`config.mk`:
```
export PLATFORM = asap7
export DESIGN_NAME = fu_issue_sched
export DESIGN_NICKNAME = d
export VERILOG_FILES = /design/src/rtl/fu_issue_sched_pkg.sv /design/src/rtl/fu_issue_sched_prio_pick.sv /design/src/rtl/fu_issue_sched.sv
export SDC_FILE = /design/constraint.sdc
export NUM_CORES = 1
export LEC_CHECK = 0
export BUFFER_PORTS_ARGS = -buffer_cell BUFx2_ASAP7_75t_R
export CAP_MARGIN = 40
export CORE_MARGIN = 2
export CORE_UTILIZATION = 58
export CORNER = TC
export CTS_BUF_LIST = BUFx8_ASAP7_75t_R
export DETAILED_ROUTE_END_ITERATION = 8
export PLACE_DENSITY = 0.81
export SLEW_MARGIN = 0
export SYNTH_ARGS = -nofsm -noshare
export SYNTH_HDL_FRONTEND = slang
export SYNTH_HIERARCHICAL = 1
export SYNTH_MINIMUM_KEEP_SIZE = 0
export SYNTH_SLANG_ARGS = --single-unit
```
`constraint.sdc`:
```
# times in ps, capacitances in fF
create_clock -name clock -period 1165 [get_ports clock]
set_clock_uncertainty 20 [all_clocks]
set_input_delay 349.5 -clock clock [delete_from_list [all_inputs] [get_ports clock]]
set_output_delay 349.5 -clock clock [all_outputs]
set_load 5 [all_outputs]
```
`src/rtl/fu_issue_sched_pkg.sv`:
```
// Shared types and defaults for the functional-unit issue scheduler.
// FU class encoding is shared with the reservation station.
package fu_issue_sched_pkg;

    typedef enum logic [1:0] {
        ALU  = 2'd0,
        MULT = 2'd1,
        LS   = 2'd2,
        BR   = 2'd3
    } func_unit_e;

    localparam int MULT_LAT_DEFAULT = 4;

endpackage

```
`src/rtl/fu_issue_sched_prio_pick.sv`:
```
// Lowest-index one-hot picker with exclusion mask, any-valid flag and
// a one-hot-to-index encoder for the picked slot.
module prio_pick #(
    parameter int N     = 16,
    parameter int IDX_W = $clog2(N)
) (
    input  logic [N-1:0]     req,
    input  logic [N-1:0]     mask,
    output logic [N-1:0]     onehot,
    output logic [IDX_W-1:0] idx,
    output logic             any
);

    logic [N-1:0] eligible;
    logic         found;

    assign eligible = req & ~mask;
    assign any      = |eligible;

    always_comb begin
        // NOTE: every output gets a default before the loop so no latch is inferred.
        onehot = '0;
        idx    = '0;
        found  = 1'b0;
        for (int i = 0; i < N; i++) begin
            if (eligible[i] && !found) begin
                onehot[i] = 1'b1;
                idx       = IDX_W'(i);
                found     = 1'b1;
            end
        end
    end

endmodule

```
`src/rtl/fu_issue_sched.sv`:
```
// Per-cycle oldest-first issue scheduler: 2x ALU/BR, 1x MULT, 1x LS.
// Optional stall counters are built when FU_SCHED_PERF_EN is defined.
module fu_issue_sched
    import fu_issue_sched_pkg::*;
#(
    parameter int RS_SIZE  = 16,
    parameter int MULT_LAT = MULT_LAT_DEFAULT,
    parameter int IDX_W    = $clog2(RS_SIZE)
) (
    input  logic                 clock,
    input  logic                 reset,
    input  logic                 squash,
    input  logic [RS_SIZE-1:0]   req,
    input  logic [2*RS_SIZE-1:0] func_in,
    output logic [RS_SIZE-1:0]   gnt,
    output logic                 alu0_valid,
    output logic [IDX_W-1:0]     alu0_idx,
    output logic                 alu1_valid,
    output logic [IDX_W-1:0]     alu1_idx,
    output logic                 mult_valid,
    output logic [IDX_W-1:0]     mult_idx,
    output logic                 ls_valid,
    output logic [IDX_W-1:0]     ls_idx,
    input  logic                 ls_ready,
    output logic                 mult_busy
`ifdef FU_SCHED_PERF_EN
    ,
    output logic [31:0]          mult_stall_cnt,
    output logic [31:0]          ls_stall_cnt
`endif
);

    localparam int CNT_W = (MULT_LAT > 1) ? $clog2(MULT_LAT) : 1;

    logic [RS_SIZE-1:0] alu_req, mult_req, ls_req;
    logic [RS_SIZE-1:0] alu0_oh, alu1_oh, mult_oh, ls_oh;
    logic [IDX_W-1:0]   alu0_pick_idx, alu1_pick_idx, mult_pick_idx, ls_pick_idx;
    logic               alu0_any, alu1_any, mult_any, ls_any;
    logic [CNT_W-1:0]   mult_cnt;
    logic               ls_slot_free;
    logic               alu0_grant, alu1_grant, mult_grant, ls_grant;

    always_comb begin
        alu_req  = '0;
        mult_req = '0;
        ls_req   = '0;
        for (int i = 0; i < RS_SIZE; i++) begin
            unique case (func_unit_e'(func_in[2*i +: 2]))
                ALU, BR: alu_req[i]  = req[i];
                MULT:    mult_req[i] = req[i];
                LS:      ls_req[i]   = req[i];
                default: ;
            endcase
        end
    end

    prio_pick #(.N(RS_SIZE), .IDX_W(IDX_W)) u_alu0 (
        .req(alu_req), .mask('0), .onehot(alu0_oh), .idx(alu0_pick_idx), .any(alu0_any)
    );

    // Second ALU pick excludes the first, so the two lanes never collide.
    prio_pick #(.N(RS_SIZE), .IDX_W(IDX_W)) u_alu1 (
        .req(alu_req), .mask(alu0_oh), .onehot(alu1_oh), .idx(alu1_pick_idx), .any(alu1_any)
    );

    prio_pick #(.N(RS_SIZE), .IDX_W(IDX_W)) u_mult (
        .req(mult_req), .mask('0), .onehot(mult_oh), .idx(mult_pick_idx), .any(mult_any)
    );

    prio_pick #(.N(RS_SIZE), .IDX_W(IDX_W)) u_ls (
        .req(ls_req), .mask('0), .onehot(ls_oh), .idx(ls_pick_idx), .any(ls_any)
    );

    // LS output register can be reloaded in the same cycle it is accepted.
    assign ls_slot_free = !ls_valid || ls_ready;

    assign alu0_grant = alu0_any && !squash;
    assign alu1_grant = alu1_any && !squash;
    assign mult_grant = mult_any && (mult_cnt == '0) && !squash;
    assign ls_grant   = ls_any && ls_slot_free && !squash;

    assign gnt = (alu0_oh & {RS_SIZE{alu0_grant}})
               | (alu1_oh & {RS_SIZE{alu1_grant}})
               | (mult_oh & {RS_SIZE{mult_grant}})
               | (ls_oh   & {RS_SIZE{ls_grant}});

    assign mult_busy = (mult_cnt != '0);

    always_ff @(posedge clock or negedge reset) begin
        // NOTE: sequential state uses non-blocking assignments so every register samples pre-edge values.
        if (!reset) begin
            alu0_valid <= 1'b0;
            alu0_idx   <= '0;
            alu1_valid <= 1'b0;
            alu1_idx   <= '0;
            mult_valid <= 1'b0;
            mult_idx   <= '0;
            ls_valid   <= 1'b0;
            ls_idx     <= '0;
            mult_cnt   <= '0;
        end else if (squash) begin
            alu0_valid <= 1'b0;
            alu1_valid <= 1'b0;
            mult_valid <= 1'b0;
            ls_valid   <= 1'b0;
            mult_cnt   <= '0;
        end else begin
            alu0_valid <= alu0_grant;
            if (alu0_grant) alu0_idx <= alu0_pick_idx;
            alu1_valid <= alu1_grant;
            if (alu1_grant) alu1_idx <= alu1_pick_idx;

            mult_valid <= mult_grant;
            if (mult_grant) begin
                mult_idx <= mult_pick_idx;
                mult_cnt <= CNT_W'(MULT_LAT - 1);
            end else if (mult_cnt != '0) begin
                mult_cnt <= mult_cnt - 1'b1;
            end

            if (ls_slot_free) begin
                ls_valid <= ls_grant;
                if (ls_grant) ls_idx <= ls_pick_idx;
            end
        end
    end

`ifdef FU_SCHED_PERF_EN
    // Stall counters survive squash so flushes do not hide structural stalls.
    always_ff @(posedge clock or negedge reset) begin
        if (!reset) begin
            mult_stall_cnt <= '0;
            ls_stall_cnt   <= '0;
        end else begin
            if (mult_any && mult_busy) mult_stall_cnt <= mult_stall_cnt + 32'd1;
            if (ls_any && !ls_slot_free) ls_stall_cnt <= ls_stall_cnt + 32'd1;
        end
    end
`endif

endmodule

```
==> Word-level counts from Yosys, hierarchy flattened <==
Cells that the tools add are included.
{ "word_totals": {"in_bits": 52, "ff_bits": 22, "output_inout_bits": 37} }
{ "op_classes": {"mux": 236, "add_sub_neg": 1, "n_eq_ne": 48, "reduce_logical": 173, "n_bitwise": 10} }
{ "op_table": {"columns": ["op", "count"], "rows": [
  ["two-way mux 1 bit", 177],
  ["two-way mux 4 bit", 32],
  ["AND 16 bit", 5],
  ["logical AND 1 bit", 66],
  ["equality test 2 bit, second input constant", 32],
  ["OR reduction 16 bit", 4],
  ["logical NOT 1 bit", 62],
  ["two-way mux 3 bit", 16],
  ["OR 16 bit", 3],
  ["logical NOT 2 bit", 17],
  ["equality test 2 x 1 -> 1 bit, second input constant", 16],
  ["OR reduction 2 bit", 16],
  ["two-way mux 2 bit", 11],
  ["inverter 16 bit", 1],
  ["AND reduction 2 bit", 3],
  ["nonzero test 2 bit", 2],
  ["AND reduction 3 bit", 1],
  ["nonzero test 3 bit", 1],
  ["subtractor 2 x 1 -> 2 bit, second input constant", 1],
  ["logical OR 1 bit", 1],
  ["inverter 1 bit", 1]
]} }

==> Depth between registers and ports, before layout <==
Gate-level depths: netlist of run 1.
{ "logic_depth": {"depth_word": 101, "ltp_mapped": 14, "depth_no_buf": 12} }

==> By module <==
The synthesis of run 1 kept the hierarchy.
{ "by_module_without_submodules": {"columns": ["module", "area_each_um2", "cells_each", "instances", "seq_area_each_um2"], "rows": [
  ["fu_issue_sched", 28.023, 234, 1, 8.340],
  ["prio_pick", 6.955, 73, 4, 0.000]
]} }

==> Worst setup path after synthesis of run 1 <==
No wires, ideal clock.
{ "synth_timing": {"path_kind": "input to output", "from": "input port func_in[0]", "to": "output port gnt[10]", "arrival_ps": 762.9, "path_buffers": 2, "path_slack_ps": 32.6, "cell_stages": 14, "cell_sequence": "XNOR2x2 AND2x2 AOI22x1 AND4x1 BUFx6f AND2x2 AND4x1 OA222x2 OA21x2 AND3x1 INVx1 BUFx2 AO22x1 AO222x2"} }
{ "synth_lines": {"columns": ["item", "line", "rtl"], "rows": [
  ["start: declaration", "fu_issue_sched.sv:14", "input logic [2*RS_SIZE-1:0] func_in,"],
  ["equality test 2 bit / logical NOT 2 bit (equally long branches)", "fu_issue_sched.sv:48", "unique case (func_unit_e'(func_in[2*i +: 2]))"],
  ["OR reduction 2 bit (*)", "fu_issue_sched.sv:48", null],
  ["two-way mux 1 bit (*)", "fu_issue_sched.sv:48", null],
  ["via alu_req[0]", "fu_issue_sched.sv:35", "logic [RS_SIZE-1:0] alu_req, mult_req, ls_req;"],
  ["two-way mux 1 bit (*)", "fu_issue_sched_prio_pick.sv:26", "if (eligible[i] && !found) begin"],
  ["logical NOT 1 bit", "fu_issue_sched_prio_pick.sv:26", null],
  ["logical AND 1 bit", "fu_issue_sched_prio_pick.sv:26", null],
  ["two-way mux 1 bit (*)", "fu_issue_sched_prio_pick.sv:26", null],
  ["(+39 left out)", null, null],
  ["via alu0_oh[14]", "fu_issue_sched.sv:36", "logic [RS_SIZE-1:0] alu0_oh, alu1_oh, mult_oh, ls_oh;"],
  ["(+1 left out)", null, null],
  ["AND 16 bit (*)", "fu_issue_sched_prio_pick.sv:17", "assign eligible = req & ~mask;"],
  ["OR reduction 16 bit (*)", "fu_issue_sched_prio_pick.sv:18", "assign any = |eligible;"],
  ["via alu1_any", "fu_issue_sched.sv:38", "logic alu0_any, alu1_any, mult_any, ls_any;"],
  ["logical AND 1 bit (*)", "fu_issue_sched.sv:78", "assign alu1_grant = alu1_any && !squash;"],
  ["AND 16 bit (*)", "fu_issue_sched.sv:83", "| (alu1_oh & {RS_SIZE{alu1_grant}})"],
  ["OR 16 bit (*)", "fu_issue_sched.sv:83", null],
  ["OR 16 bit (*)", "fu_issue_sched.sv:84", "| (mult_oh & {RS_SIZE{mult_grant}})"],
  ["OR 16 bit (*)", "fu_issue_sched.sv:85", "| (ls_oh & {RS_SIZE{ls_grant}});"],
  ["end: declaration", "fu_issue_sched.sv:15", "output logic [RS_SIZE-1:0] gnt,"]
]} }
The timed path passes the listed nets; every way through them passes the cells marked *.

==> Final worst setup path of run 1 <==
{ "layout_timing": {"from": "input port func_in[5]", "to": "output port gnt[13]"} }
{ "layout_lines": {"columns": ["item", "line"], "rows": [
  ["equality test 2 bit / logical NOT 2 bit (equally long branches)", "fu_issue_sched.sv:48"],
  ["OR reduction 2 bit (*)", "fu_issue_sched.sv:48"],
  ["two-way mux 1 bit (*)", "fu_issue_sched.sv:48"],
  ["via alu_req[2]", "fu_issue_sched.sv:35"],
  ["logical AND 1 bit (*)", "fu_issue_sched_prio_pick.sv:26"],
  ["two-way mux 1 bit (*)", "fu_issue_sched_prio_pick.sv:26"],
  ["logical NOT 1 bit", "fu_issue_sched_prio_pick.sv:26"],
  ["logical AND 1 bit", "fu_issue_sched_prio_pick.sv:26"],
  ["(+31 left out)", null],
  ["via alu0_oh[13]", "fu_issue_sched.sv:36"],
  ["inverter 16 bit", "fu_issue_sched_prio_pick.sv:17"],
  ["AND 16 bit", "fu_issue_sched_prio_pick.sv:17"],
  ["OR reduction 16 bit / logical AND 1 bit (equally long branches)", "fu_issue_sched_prio_pick.sv:18, fu_issue_sched_prio_pick.sv:26"],
  ["logical AND 1 bit / two-way mux 1 bit (equally long branches)", "fu_issue_sched.sv:78, fu_issue_sched_prio_pick.sv:26"],
  ["AND 16 bit", "fu_issue_sched.sv:83"],
  ["OR 16 bit (*)", "fu_issue_sched.sv:83"],
  ["OR 16 bit (*)", "fu_issue_sched.sv:84"],
  ["OR 16 bit (*)", "fu_issue_sched.sv:85"]
]} }
Marked as above.

==> summary.txt, run 1 <==
final setup vio count -> 0
residual DRC count -> 0
Crit Path Class -> primary input to output port
LEAKAGE -> 54.8 nW
M2 WL -> 538 um
vias in the first global route -> 4,750
total number of H-tree levels -> 1
routed len/inst -> 1.92 um
Layout Nets -> 767
Post-DRT Antenna Nets -> 0
I/O Pins -> 89
CTS root buffer -> BUFx8
status -> complete, no violations
Yosys reg bits -> 22
Routed Wire Length -> 1.51 mm
die height -> 13.8 um
core area -> 91.9 um^2
total number of vias -> 5,409
CP arrival -> 788 ps
period utilisation layout -> 99.4%
Die Width -> 13.8 um
worst-path fanout max -> 8
TritonRoute pass-1 iters -> 4
post-layout util -> 75.4%
Tot GR Track Use -> 8.97%
Compound-Gate Fraction of Synth Area -> 28.3%
Initial Util -> 60.8%
most frequent cell on the critical path -> BUFx2
Startpoint Class -> primary input
Max VDD drop -> 0.000833 V
Simple-Gate Fraction of Synth Area -> 35.0%
post-DR vias/cell -> 6.90
Clock transition at path regs -> 16 ps
most frequent cells in the layout -> 135 x INVx1, 83 x BUFx2, 69 x TIELOx1
GP Congestion -> 0.607
CP endpoint kind -> output port
first-pass GRT wire length -> 2.30 mm
Detailed Route Iter0 Violations -> 144
Worst EP required -> 796 ps
Area after DPL -> 68.1 um^2
Die Area -> 191 um^2
clock sinks -> 22
max cap viols -> 0
most common cell after layout, fill and taps aside -> INVx1
CTS tree -> built
num rows -> 35
hold crit path type -> flop to flop
asr flop ratio synth -> 100%
cell area after synthesis -> 55.8 um^2
total chip power -> 126 uW
Worst Max-Slew Pin Slew -> 124 ps
Max-slew headroom -> 61.1%
Primary FF master, synth -> DFFASRHQNx1
Syn Area/Cell -> 0.106 um^2
Seq/Total Area, Yosys -> 14.9%
main combinational cell family by area after synthesis -> simple AND/OR/NAND/NOR gates
f_max -> 864 MHz
CTS Buf Count -> 3
xor-xnor portion of the synthesized cell area -> 4.60%
max-slew violations -> 0
Clock Tree Buf Depth -> 2
Antenna Diode Count -> 0
Final Hold Fails -> 0
worst path cell trace -> BUFx2 > XNOR2x2 > AND2x2 > AOI22x1 > AND4x1 > BUFx6f > AND5x2 > OA222x2 > OA21x2 > AND3x2 > INVx2 > AO22x1 > AO222x2 > BUFx2
Max stage delay cell, worst path -> AND5x2
M4 Routed Length -> 157 um
largest net degree at the start of global routing -> 35
Yosys warnings -> 36
Power Dens Cells -> 1820 mW/mm^2
share of cells above drive strength 1 -> 37.3%
Clk Latency, worst-skew pair -> 46 ps
min Tclk post-route -> 1158 ps
Adder-Cell Fraction of Synth Area -> 0%
worst stage delay on the critical path -> 45 ps
post-DP HPWL -> 1.29 mm
area delta synth->final -> 24.1%
post-synthesis cell type count -> 32
Post-Synthesis Cells -> 526
M3 Wirelength -> 732 um
post-route cell area -> 69.3 um^2
RSZ-0062 raised after global routing -> true
CTS Hold Bufs -> 0
gr ovfl total -> 0
Port Buffer Count -> 88
registers in the layout, summed over array words and instances, names as in the netlist:
name	count
mult_cnt	2
alu0_idx	4
alu1_valid	1
ls_valid	1
ls_idx	4
alu0_valid	1
mult_valid	1
alu1_idx	4
mult_idx	4
layer usage:
layer  vias up  part of all wire, %  GRT usage (%)
M7           -                    0              0
M6           0                    0              0
M5           2                  5.3           2.69
M4          73                   10           2.18
M3         394                   49           18.7
M2        2794                   36           19.7
M1        2146                    -              -
through the flow:
step	std cells	TNS (ps)	hold slack, ps	worst slack [ps]
final	784	0	49.6	7.17
after global routing	784	-14.5	52.5	-3.46
after CTS	780	0	50.2	3.27
after detailed placement	776	-201	50.2	-14.9
after global placement	776	-38.2	49.7	-4.91
after floorplan	615	0	71.3	32.6
what timing repair did:
action                                  in CTS  in global routing
endpoints found under the setup margin      16                 16
hold endpoints to repair                     0                  0
gates resized for setup                      1                  8
pin swaps                                    0                  2
setup buffers                                0                  3
gates cloned                                 0                  1
Yosys cell counts (all sizes together) (4+ instances only):
cell type,number,area (um^2)
OR4,8,0.816
AOI21,4,0.467
AO32,8,0.933
OR5,4,0.525
AO22,24,3.15
AND5,16,3.97
OA222,4,0.700
AND2,25,2.19
AO21,16,1.40
INV,167,7.87
DFFASRHQN,22,8.34
OA21,14,1.43
NAND2,33,2.89
XNOR2,16,2.57
AO222,20,3.50
OA211,11,1.28
BUF,15,1.68
AOI22,20,2.92
AND4,32,3.44
AND3,63,5.51
cells by family after synthesis:
| group | count (synthesis) |
|---|---|
| AOI/OAI and AO/OA | 121 |
| xor gates and xnor gates | 16 |
| buffers and inverters | 182 |
| other | 2 |
| DFF | 22 |
| and+or+nand+nor | 183 |
area by class of cell:
class                   count  area (um^2)
well taps                  70         2.04
clock buffers               4        0.700
inverters                 167         7.90
flip-flops and latches     22         8.34
tie cells                  91         3.98
multi-input cells         320         37.9
fillers                   507         22.6
repair inverters            1       0.0583
repair buffers            109         8.38
critical path, delay by kind of cell:
kind | cells | cell delay (ps)
compound gates | 5 | 165
buf+inv | 4 | 89
simple gates | 4 | 145
xor+xnor | 1 | 35
power breakdown:
part	internal, mW	switching, mW	total [mW]
Sequential	0.0251	0.00215	0.0273
Clock	0.0116	0.00714	0.0188
Combinational	0.0336	0.0462	0.0798
Total	0.0704	0.0555	0.126
worst paths after layout:
check | from | to | slack (ps) | cells past startpoint
setup / recovery | func_in[5] | gnt[13] | 7 | 14
hold / removal | mult_idx[2]$_DFFE_PN0P_ | mult_idx[2]$_DFFE_PN0P_ | 50 | 2
setup reg to reg | mult_cnt[0]$_DFFE_PN0P_ | mult_valid$_DFF_PN0_ | 954 | 3
hold reg to reg | mult_idx[2]$_DFFE_PN0P_ | mult_idx[2]$_DFFE_PN0P_ | 50 | 2
max in group asynchronous | reset | ls_valid$_DFFE_PN0P_ | 805 | 1
min in group asynchronous | reset | alu0_valid$_DFF_PN0_ | 294 | 1
No activity file was read; power rests on OpenSTA's default activity.
==> inputs of run 2 (changes only) <==
- clock period: 1165 -> 1200 ps (I/O delays scaled with it)
==> run 2 against run 1 <==
Against the previous run:
- utilization fell by 1.1 points
- die area stayed put
- worst setup slack better by 4.3 ps
- final area is 1.5% lower
- combinational power decreased by 5.1%
- routed wire length decreased by 3.4%
- cell count shrank 1.4%
- total power is 4.4% lower
- first-iteration DRC count shrank 10%
- sequential power is 3% lower
- non-clock buffer count down 10
- global-route usage shrank 0.30 points
==> summary.txt, run 2 (synthesis gave the netlist of run 1 again) <==
status -> complete, no violations
routed len/inst -> 1.88 um
post-DR vias/cell -> 6.94
Power Dens Cells -> 1760 mW/mm^2
switch share -> 44.1%
CTS tree -> built
most frequent cells in the layout -> 135 x INVx1, 88 x BUFx2, 69 x TIELOx1
vias in the first global route -> 4,807
Gate power share -> 62.9%
LEAKAGE -> 53.0 nW
Reg-to-Reg End -> mult_valid$_DFF_PN0_
total number of H-tree levels -> 1
first-pass GRT wire length -> 2.24 mm
Layout Nets -> 756
CTS Hold Bufs -> 0
Crit Path Class -> primary input to output port
hold path depth -> 2
Max stage delay cell, worst path -> OA211x2
Startpoint Class -> primary input
largest net degree at the start of global routing -> 35
hold crit path type -> flop to flop
residual DRC count -> 0
CP arrival -> 809 ps
post-layout util -> 74.3%
critical path depth -> 14
cells on worst reg2reg path -> 3
crit path to -> gnt[5]
Max-slew headroom -> 62.8%
Clk pwr share -> 15.1%
CTS root buffer -> BUFx8
num rows -> 35
min Tclk post-route -> 1189 ps
# fillers -> 547
GP Congestion -> 0.589
Clock transition at path regs -> 17 ps
share of cells above drive strength 1 -> 36.1%
Final Hold Fails -> 0
Initial Util -> 60.8%
RSZ-0062 raised after global routing -> false
worst stage delay on the critical path -> 43 ps
max cap viols -> 0
CP endpoint kind -> output port
Antenna Diode Count -> 0
crit path from -> func_in[16]
f_max -> 841 MHz
Max VDD drop -> 0.00103 V
Worst EP required -> 820 ps
Die Width -> 13.8 um
Port Buffer Count -> 88
Top delay family on crit path -> compound AO/OA/AOI/OAI gates
I/O Pins -> 89
worst path cell trace -> BUFx2 > XNOR2x2 > AND2x2 > AOI22x1 > OA211x2 > AND2x2 > AND4x1 > OA222x2 > OA21x2 > AND3x1 > INVx3 > AO22x1 > AO222x2 > BUFx2
Routed Wire Length -> 1.46 mm
CTS Buf Count -> 3
post-route cell area -> 68.3 um^2
final setup vio count -> 0
Clk Latency, worst-skew pair -> 45 ps
clock sinks -> 22
most common cell after layout, fill and taps aside -> INVx1
Flop pwr share -> 22.0%
Area after DPL -> 67.5 um^2
area delta synth->final -> 22.2%
Worst Max-Slew Pin Slew -> 119 ps
Die Area -> 191 um^2
CP bufs+invs -> 3
Reg2Reg Setup Slack -> 989 ps
total number of vias -> 5,362
Post-DRT Antenna Nets -> 0
Clock Tree Buf Depth -> 2
die height -> 13.8 um
post-DP HPWL -> 1.27 mm
max-slew violations -> 0
period utilisation layout -> 99.0%
Post CTS Setup Buffer Count -> 0
reg-to-reg startpoint -> mult_cnt[0]$_DFFE_PN0P_
core area -> 91.9 um^2
Net Sw Power -> 53.1 uW
worst-path fanout max -> 17
Int Pwr -> 67.1 uW
gr ovfl total -> 0
Tot GR Track Use -> 8.67%
TritonRoute pass-1 iters -> 4
Detailed Route Iter0 Violations -> 129
## run 2: repair_timing
action,CTS,global route
setup endpoints to repair,16,10
pin swaps,0,2
resized for setup,1,2
## run 2: tightest hold or removal path, delay by kind of cell, from the launching register on
| family | cells | cell delay [ps] |
|---|---|---|
| flops | 1 | 53 |
| buf+inv | 1 | 10 |
| compound gates | 1 | 21 |
## run 2: worst min path at each step
stage / from / endpoint / slack, ps
floorplan: ls_valid$_DFFE_PN0P_ / ls_valid$_DFFE_PN0P_ / 71
global placement: alu1_idx[1]$_DFFE_PN0P_ / alu1_idx[1]$_DFFE_PN0P_ / 50
global route: alu1_idx[3]$_DFFE_PN0P_ / alu1_idx[3]$_DFFE_PN0P_ / 51
CTS: alu1_idx[3]$_DFFE_PN0P_ / alu1_idx[3]$_DFFE_PN0P_ / 50
detailed placement: alu1_idx[2]$_DFFE_PN0P_ / alu1_idx[2]$_DFFE_PN0P_ / 50
finish: mult_idx[0]$_DFFE_PN0P_ / mult_idx[0]$_DFFE_PN0P_ / 49
## run 2: power groups by stage
stage	Combinational, mW	Clock [mW]	Sequential (mW)
floorplan	0.0602	0	0.0263
global placement	0.0743	0	0.0269
detailed placement	0.0750	0	0.0270
CTS	0.0752	0.0183	0.0265
global route	0.0789	0.0192	0.0268
finish	0.0757	0.0181	0.0265
## run 2: cell type report
class / instances / area (um^2) / area share [%]
Tap cell: 70 / 2.04 / 2.99
Inverter: 167 / 7.90 / 11.6
Tie cell: 91 / 3.98 / 5.83
Sequential cell: 22 / 8.34 / 12.2
Clock buffer: 4 / 0.700 / 1.03
Multi-Input combinational cell: 320 / 37.9 / 55.5
Timing Repair Buffer: 99 / 7.44 / 10.9
## run 2: per-stage QoR
step	setup TNS [ps]	power, mW	hold slack, ps	cells	worst slack (ps)
2_1_floorplan	0	0.0865	71.3	615	46.6
3_3_place_gp	-2.67	0.101	49.9	769	-1.42
3_5_place_dp	-73.3	0.102	50.0	769	-6.38
4_1_cts	0	0.120	49.9	773	12.6
5_1_grt	0	0.125	50.6	773	1.41
6_report	0	0.120	49.5	773	11.4
## run 2: routing by layer
layer | global-route usage [%] | vias up | routed length [um]
M1 | - | 2124 | -
M2 | 18.3 | 2788 | 512
M3 | 18.6 | 383 | 713
M4 | 2.04 | 67 | 148
M5 | 2.92 | 0 | 83
M6 | 0 | 0 | 0
M7 | 0 | - | 0
